[config.mk]
export PLATFORM = ihp-sg13g2
export DESIGN_NAME = sram_frame_fetch
export DESIGN_NICKNAME = d
export VERILOG_FILES = /design/src/rtl/sram_frame_pkg.sv /design/src/rtl/frame_fifo.sv /design/src/rtl/sram_frame_fetch.sv
export SDC_FILE = /design/constraint.sdc
export NUM_CORES = 1
export LEC_CHECK = 0
export BUFFER_PORTS_ARGS = -buffer_cell sg13g2_buf_2
export CAP_MARGIN = 0
export CORE_MARGIN = 20
export CORE_UTILIZATION = 42
export DETAILED_ROUTE_END_ITERATION = 7
export PLACE_DENSITY = 0.68
export SETUP_SLACK_MARGIN = 0.15
export SKIP_LAST_GASP = 1
export SYNTH_ARGS = -nofsm -noshare
export SYNTH_HDL_FRONTEND = slang
export SYNTH_SLANG_ARGS = --single-unit
[constraint.sdc]
create_clock -name clk -period 5.7 [get_ports clk]
set_input_delay 1.14 -clock clk [delete_from_list [all_inputs] [get_ports clk]]
set_output_delay 1.14 -clock clk [all_outputs]
set_load 0.05 [all_outputs]
[src/rtl/sram_frame_pkg.sv]
// Purpose : shared constants and FSM encoding for the SRAM frame read path.
// Latency : n/a (package only).
// Backpr. : n/a (package only).
// Contents: SRAM bus widths shared with the controller and display stage,
//           default frame geometry and read latency, fetch FSM state type.
package sram_frame_pkg;

  // Bus widths shared with the SRAM controller and the display stage.
  localparam int SRAM_ADDR_W = 19;
  localparam int SRAM_DATA_W = 16;

  // Default frame geometry: 320x240 at 1bpp packed into 16-bit words.
  localparam int DEF_FRAME_WORDS = 4800;
  localparam int DEF_MAX_FRAMES  = 109;
  localparam int DEF_IDX_W       = 10;

  // Output buffering and controller read latency.
  localparam int DEF_FIFO_DEPTH  = 8;
  localparam int DEF_RD_LAT      = 2;

  typedef enum logic [1:0] {
    IDLE  = 2'd0,
    FETCH = 2'd1,
    DRAIN = 2'd2
  } fetch_state_t;

endpackage

[src/rtl/frame_fifo.sv]
// Purpose : synchronous FIFO with first-word fall-through on rdata.
// Latency : a pushed word is visible on rdata the cycle after the push.
// Backpr. : push while full is dropped unless a pop happens the same cycle;
//           pop while empty is ignored.
// Ports   : clk, rst (sync, active-high), push/wdata, pop/rdata,
//           count (occupancy), empty, full.
module frame_fifo #(
  parameter int DEPTH = 8,
  parameter int WIDTH = 16
) (
  input  logic                     clk,
  input  logic                     rst,
  input  logic                     push,
  input  logic                     pop,
  input  logic [WIDTH-1:0]         wdata,
  output logic [WIDTH-1:0]         rdata,
  output logic [$clog2(DEPTH):0]   count,
  output logic                     empty,
  output logic                     full
);

  localparam int AW    = $clog2(DEPTH);
  localparam int CNT_W = AW + 1;

  logic [WIDTH-1:0] mem [DEPTH];
  logic [AW-1:0]    wr_ptr;
  logic [AW-1:0]    rd_ptr;
  logic             do_push;
  logic             do_pop;

  assign empty   = (count == '0);
  assign full    = (count == CNT_W'(DEPTH));
  assign do_pop  = pop && !empty;
  // A pop frees the head slot in the same cycle, so push-at-full is fine then.
  assign do_push = push && (!full || do_pop);
  assign rdata   = mem[rd_ptr];

  always_ff @(posedge clk) begin
    if (rst) begin
      wr_ptr <= '0;
      rd_ptr <= '0;
      count  <= '0;
    end else begin
      if (do_push) wr_ptr <= wr_ptr + 1'b1;
      if (do_pop)  rd_ptr <= rd_ptr + 1'b1;
      case ({do_push, do_pop})
        2'b10:   count <= count + 1'b1;
        2'b01:   count <= count - 1'b1;
        default: count <= count;
      endcase
    end
  end

  always_ff @(posedge clk) begin
    if (do_push) mem[wr_ptr] <= wdata;
  end

endmodule

[src/rtl/sram_frame_fetch.sv]
// Purpose : on start, stream one stored frame out of SRAM in address order
//           into a small FIFO that feeds the display line logic.
// Latency : first pix_valid RD_LAT+1 cycles after the edge that takes start;
//           one word per cycle after that while pix_ready is high.
// Backpr. : reads are only issued against free FIFO slots (credit), so a
//           stalled consumer stops SRAM reads without losing words.
// Ports   : clk, rst (sync, active-high); start/frame_idx request;
//           busy/done/err status; sram_selec/read/write/addr/rdata to the
//           SRAM controller; pix_data/pix_valid/pix_ready to the consumer.
module sram_frame_fetch
  import sram_frame_pkg::*;
#(
  parameter int ADDR_W      = SRAM_ADDR_W,
  parameter int DATA_W      = SRAM_DATA_W,
  parameter int FRAME_WORDS = DEF_FRAME_WORDS,
  parameter int MAX_FRAMES  = DEF_MAX_FRAMES,
  parameter int IDX_W       = DEF_IDX_W,
  parameter int FIFO_DEPTH  = DEF_FIFO_DEPTH,
  parameter int RD_LAT      = DEF_RD_LAT
) (
  input  logic              clk,
  input  logic              rst,
  input  logic              start,
  input  logic [IDX_W-1:0]  frame_idx,
  output logic              busy,
  output logic              done,
  output logic              err,
  output logic              sram_selec,
  output logic              sram_read,
  output logic              sram_write,
  output logic [ADDR_W-1:0] sram_addr,
  input  logic [DATA_W-1:0] sram_rdata,
  output logic [DATA_W-1:0] pix_data,
  output logic              pix_valid,
  input  logic              pix_ready
);

  localparam int CNT_W = $clog2(FIFO_DEPTH) + 1;
  localparam int INF_W = $clog2(RD_LAT + 1);
  localparam int OCC_W = CNT_W + INF_W;
  localparam int WC_W  = $clog2(FRAME_WORDS + 1);

  fetch_state_t      state;
  fetch_state_t      state_nxt;

  logic [ADDR_W-1:0] base;
  logic [WC_W-1:0]   word_cnt;
  logic [RD_LAT-1:0] issued_sr;
  logic [INF_W-1:0]  inflight;
  logic [CNT_W-1:0]  fifo_count;
  logic              fifo_empty;
  logic              fifo_full;
  logic              push_c;
  logic [OCC_W-1:0]  occupied;
  logic              has_credit;
  logic              idx_ok;

  logic              accept_c;
  logic              reject_c;
  logic              issue_c;
  logic              last_issue_c;
  logic              drain_done_c;

  assign idx_ok     = (frame_idx < IDX_W'(MAX_FRAMES));
  // A flag leaving the top of the shift register marks the cycle the
  // controller's read data for that issue is valid.
  assign push_c     = issued_sr[RD_LAT-1];
  assign sram_selec = busy;
  assign sram_write = 1'b0;
  assign pix_valid  = !fifo_empty;

  always_comb begin
    inflight = '0;
    for (int i = 0; i < RD_LAT; i++) begin
      inflight = inflight + INF_W'(issued_sr[i]);
    end
  end

  // Every issued read owns a FIFO slot until popped: either still in flight
  // or already stored. Credit exists while that total is below the depth.
  assign occupied   = OCC_W'(fifo_count) + OCC_W'(inflight);
  assign has_credit = (occupied < OCC_W'(FIFO_DEPTH));

  // State register.
  always_ff @(posedge clk) begin
    if (rst) state <= IDLE;
    else     state <= state_nxt;
  end

  // Next-state logic.
  always_comb begin
    state_nxt = state;
    case (state)
      IDLE:    if (accept_c)     state_nxt = FETCH;
      FETCH:   if (last_issue_c) state_nxt = DRAIN;
      DRAIN:   if (drain_done_c) state_nxt = IDLE;
      default:                   state_nxt = IDLE;
    endcase
  end

  // Per-state control decisions.
  always_comb begin
    accept_c     = 1'b0;
    reject_c     = 1'b0;
    issue_c      = 1'b0;
    last_issue_c = 1'b0;
    drain_done_c = 1'b0;
    case (state)
      IDLE: begin
        accept_c = start && idx_ok;
        reject_c = start && !idx_ok;
      end
      FETCH: begin
        issue_c      = has_credit;
        last_issue_c = has_credit && (word_cnt == WC_W'(FRAME_WORDS - 1));
      end
      DRAIN: begin
        // No read in flight means no push can land this cycle either.
        drain_done_c = (inflight == '0) && fifo_empty;
      end
      default: ;
    endcase
  end

  // Registered outputs and datapath.
  always_ff @(posedge clk) begin
    if (rst) begin
      busy      <= 1'b0;
      done      <= 1'b0;
      err       <= 1'b0;
      sram_read <= 1'b0;
      sram_addr <= '0;
      base      <= '0;
      word_cnt  <= '0;
      issued_sr <= '0;
    end else begin
      done      <= reject_c || drain_done_c;
      sram_read <= issue_c;
      issued_sr <= (issued_sr << 1) | RD_LAT'(issue_c);
      if (accept_c) begin
        base     <= ADDR_W'(frame_idx) * ADDR_W'(FRAME_WORDS);
        word_cnt <= '0;
        err      <= 1'b0;
        busy     <= 1'b1;
      end
      if (reject_c) err <= 1'b1;
      if (issue_c) begin
        sram_addr <= base + ADDR_W'(word_cnt);
        word_cnt  <= word_cnt + 1'b1;
      end
      if (drain_done_c) busy <= 1'b0;
    end
  end

  frame_fifo #(
    .DEPTH (FIFO_DEPTH),
    .WIDTH (DATA_W)
  ) u_fifo (
    .clk   (clk),
    .rst   (rst),
    .push  (push_c),
    .pop   (pix_ready),
    .wdata (sram_rdata),
    .rdata (pix_data),
    .count (fifo_count),
    .empty (fifo_empty),
    .full  (fifo_full)
  );

  // The credit scheme must never let a word arrive at a full FIFO unpopped.
  a_no_overflow: assert property (@(posedge clk) disable iff (rst)
    !(push_c && fifo_full && !pix_ready));

endmodule

==> key figures <==
Run status
  – Outcome: finished, violations left
  – Failing checks: max-fanout violations

STA
  – Final worst slack: about 2600 ps
  – Slew Limit Headroom: between 60 and 70%
  – Max-slew violation count: 0
  – Finish-stage setup viols: 0
  – Setup TNS: 0 ps
  – Setup repair after global routing missed its margin: false
  – Max-fanout violation count: 1
  – Min cycle time layout: 3130 ps
  – Final hold vios: 0
  – Worst slew pin tran: 797 ps
  – Skew final: approximately 10 ps
  – FMAX: 320 MHz
  – Period utilization: 54.9%

Clocking
  – Hold bufs inserted after CTS: 0
  – Setup bufs post-CTS: 0
  – Clock sink count: approximately 190
  – Clk slew on worst S/H paths: 30 ps
  – PostCTS Resize Cnt: 0
  – CTS tree: done
  – Root Buffer: buf_8
  – Clock Latency Late Sink: 370 ps
  – Num CTS Buffers: 49
  – H-Tree Depth: 5
  – Clock buffer depth: 3

Placement
  – Hpwl dp: 23800 microns
  – Port bufs: 70
  – Placed Cells: roughly 1200
  – GPL Wtd Cong: ~0.5
  – Setup WS pre-CTS: ~2200 ps

Detailed routing
  – Residual DRC: 0
  – Initial drt markers: 389
  – Via count: ~7200
  – Wirelength, routed: about 32000 microns
  – Pre-antenna DRT Iters: 4
  – Detail-routed via count per cell: 5.79
  – Metal3 routed WL: about 13000 microns
  – Wire per inst: around 26 microns
  – Wire length on Metal4: approximately 510 microns
  – Metal2 WL: 18200 microns
  – Detail Route Antenna Nets: 0

Synth
  – Ys Warns: 1
  – Count of different cell masters after synthesis: 39
  – Mapped Area: around 19000 sq um
  – Seq/Total Area, Yosys: 49.8%
  – Mapped Cells: 962
  – Synth Flop Type: dfrbpq_1
  – Syn Area/Cell: around 20 sq um
  – #FFs+latches synth: just under 200

Floorplan
  – Core area: 44100 sq um
  – TAP cells: 0
  – Initial Util: a little over two fifths
  – I/O Pins: 72
  – # rows: 55
  – Die H: between 200 and 300 microns
  – Full die area: ~64000 sq um
  – Die X: roughly 250 microns

Setup path
  – Flop2flop setup slack: around 3600 ps
  – Critical Path Sink Type: register
  – Critical Path Fanout Max: 7
  – Critical path data arrival time: ~3400 ps
  – Worst path most repeated cell: buf_1
  – Critical path's largest stage delay: 330 ps
  – CP Cell Sequence: buf_2 > buf_1 > buf_1 > buf_1 > or2_1 > a221oi_1 > nor3_1 > xor2_1 > a21oi_1 > a221oi_1 > o21ai_1 > and2_2 > o21ai_1 > nand2b_1 > nand4_1
  – Kind of critical path: input pin to register
  – Crit path launch type: input pin
  – CP max-delay cell: a221oi_1
  – WP data required: 5930 ps

Power and ir drop
  – Power Dens Cells: between 150 and 200 nW/um^2
  – Pleak: roughly 1500 nW
  – Maximum vdd drop: a little under 2 mV

Layout
  – Area Overhead vs Synth: 16.1%
  – Finished Core Util: 50.0%
  – Share of cells above drive strength 1: 10.2%
  – Antenna diodes: 0
  – Finished Layout Cells: 1239
  – Total Nets Final: between 1000 and 1500

GRT
  – Number of global-route vias before repair: 7485
  – Largest net degree at the start of global routing: 17
  – Initial antenna violation count: 0
  – First-pass GRT wire length: 50400 microns
  – Gr ovfl total: 0
  – GRT Total Usage: ~6.6%

Worst hold path
  – Hold/Removal Path Class: register to register

Flow run
  – Max-cap violations: 0
[stage by stage]
stage               total power [mW]  hold slack [ps]  cell area (sq um)
detailed placement              2.33              288              20600
floorplan                       2.25              285              20400
global route                    3.68              314              22100
finish                          3.57              296              22100
CTS                             3.59              298              22100
global placement                2.33              286              20600
[critical path, delay by kind of cell]
kind	cells	cell delay, ps
buf+inv	4	540
simple gates	5	680
xor+xnor	1	240
compound gates	5	760
[cells in the mapped netlist, drive strengths merged (3+ instances only)]
| cell | number | area (sq um) |
|---|---|---|
| o21ai | 40 | 363 |
| and4 | 3 | 43.5 |
| nor4 | 4 | 54.4 |
| nor2b | 16 | 149 |
| buf | 104 | 974 |
| nand3 | 14 | 127 |
| nand4 | 7 | 76.2 |
| a22oi | 11 | 119 |
| inv | 20 | 111 |
| a221oi | 12 | 174 |
| and3 | 8 | 102 |
| a21o | 6 | 76.2 |
| xor2 | 20 | 290 |
| mux4 | 32 | 1220 |
| mux2 | 148 | 2690 |
| or3 | 4 | 50.8 |
| a21oi | 65 | 595 |
| nand2b | 13 | 118 |
| nor3 | 29 | 263 |
| xnor2 | 45 | 653 |
| or2 | 7 | 63.5 |
| and2 | 18 | 165 |
| dfrbpq | 193 | 9450 |
| nand3b | 6 | 76.2 |
| nand2 | 64 | 464 |
| nor2 | 71 | 519 |
[logic make-up after synthesis]
kind of cell           Yosys count  synth area share (%)
AND/OR/NAND/NOR                264                  12.0
flip-flops                     193                  49.8
multiplexers                   180                  20.5
AO/OA/AOI/OAI                  134                  6.99
buffers and inverters          124                  5.71
XOR/XNOR                        65                  4.97
other                            2                0.0764
[report_power, final]
| group | switching, mW | total (mW) | internal [mW] |
|---|---|---|---|
| Combinational | 0.237 | 0.404 | 0.166 |
| Clock | 0.416 | 1.25 | 0.833 |
| Sequential | 0.0201 | 1.91 | 1.89 |
| Total | 0.674 | 3.57 | 2.89 |
[registers in the layout (all words and copies together) (netlist names), 3 cells and up, named ones only]
name	count
u_fifo.mem	128
sram_addr	19
word_cnt	13
base	13
u_fifo.count	4
u_fifo.rd_ptr	3
u_fifo.wr_ptr	3
[worst paths after layout]
check | startpoint | to | cells after the start
worst max-delay path | frame_idx[3] | base[17] | 15
worst min register to register | sram_addr[2] | sram_addr[2] | 2
worst min-delay path | sram_addr[2] | sram_addr[2] | 2
worst max register to register | u_fifo.count[1] | u_fifo.mem[0][14] | 7
[placed cells by master, fill, tap and decap left out, types with 3 or more instances in the layout]
| master | count |
|---|---|
| nand3b_1 | 6 |
| buf_2 | 70 |
| mux4_1 | 32 |
| xnor2_1 | 45 |
| o21ai_1 | 40 |
| and4_1 | 3 |
| nand3_1 | 14 |
| buf_16 | 16 |
| or3_1 | 4 |
| buf_1 | 69 |
| or2_1 | 7 |
| nand4_1 | 7 |
| nor4_1 | 3 |
| nor3_1 | 29 |
| inv_1 | 20 |
| a21oi_1 | 64 |
| tiehi | 193 |
| xor2_1 | 20 |
| nor2_1 | 70 |
| mux2_1 | 148 |
| dfrbpq_1 | 193 |
| a221oi_1 | 12 |
| nand2_1 | 64 |
| nand2b_1 | 13 |
| nor2b_1 | 15 |
| a22oi_1 | 11 |
| and2_1 | 17 |
| a21o_1 | 6 |
| and3_1 | 7 |
| buf_8 | 33 |
[layout make-up]
cell class                      instances  area (sq um)
Clock buffer                           49          1500
Clock inverter                          1          5.44
Fill cell                            2395         22000
Inverter                               20           111
Multi-Input combinational cell        643          8450
Sequential cell                       193          9450
Tie cell                              194          1410
Timing Repair Buffer                  139          1140
[layer usage]
| metal | GRT usage (%) | part of all wire (%) | up-vias |
|---|---|---|---|
| Metal5 | 0 | 0.057 | - |
| Metal2 | 17.2 | 57 | 3198 |
| Metal3 | 9.98 | 41 | 94 |
| Metal4 | 0.0203 | 1.6 | 3 |
| Metal1 | - | - | 3877 |
(Power assumes the default switching activity.)
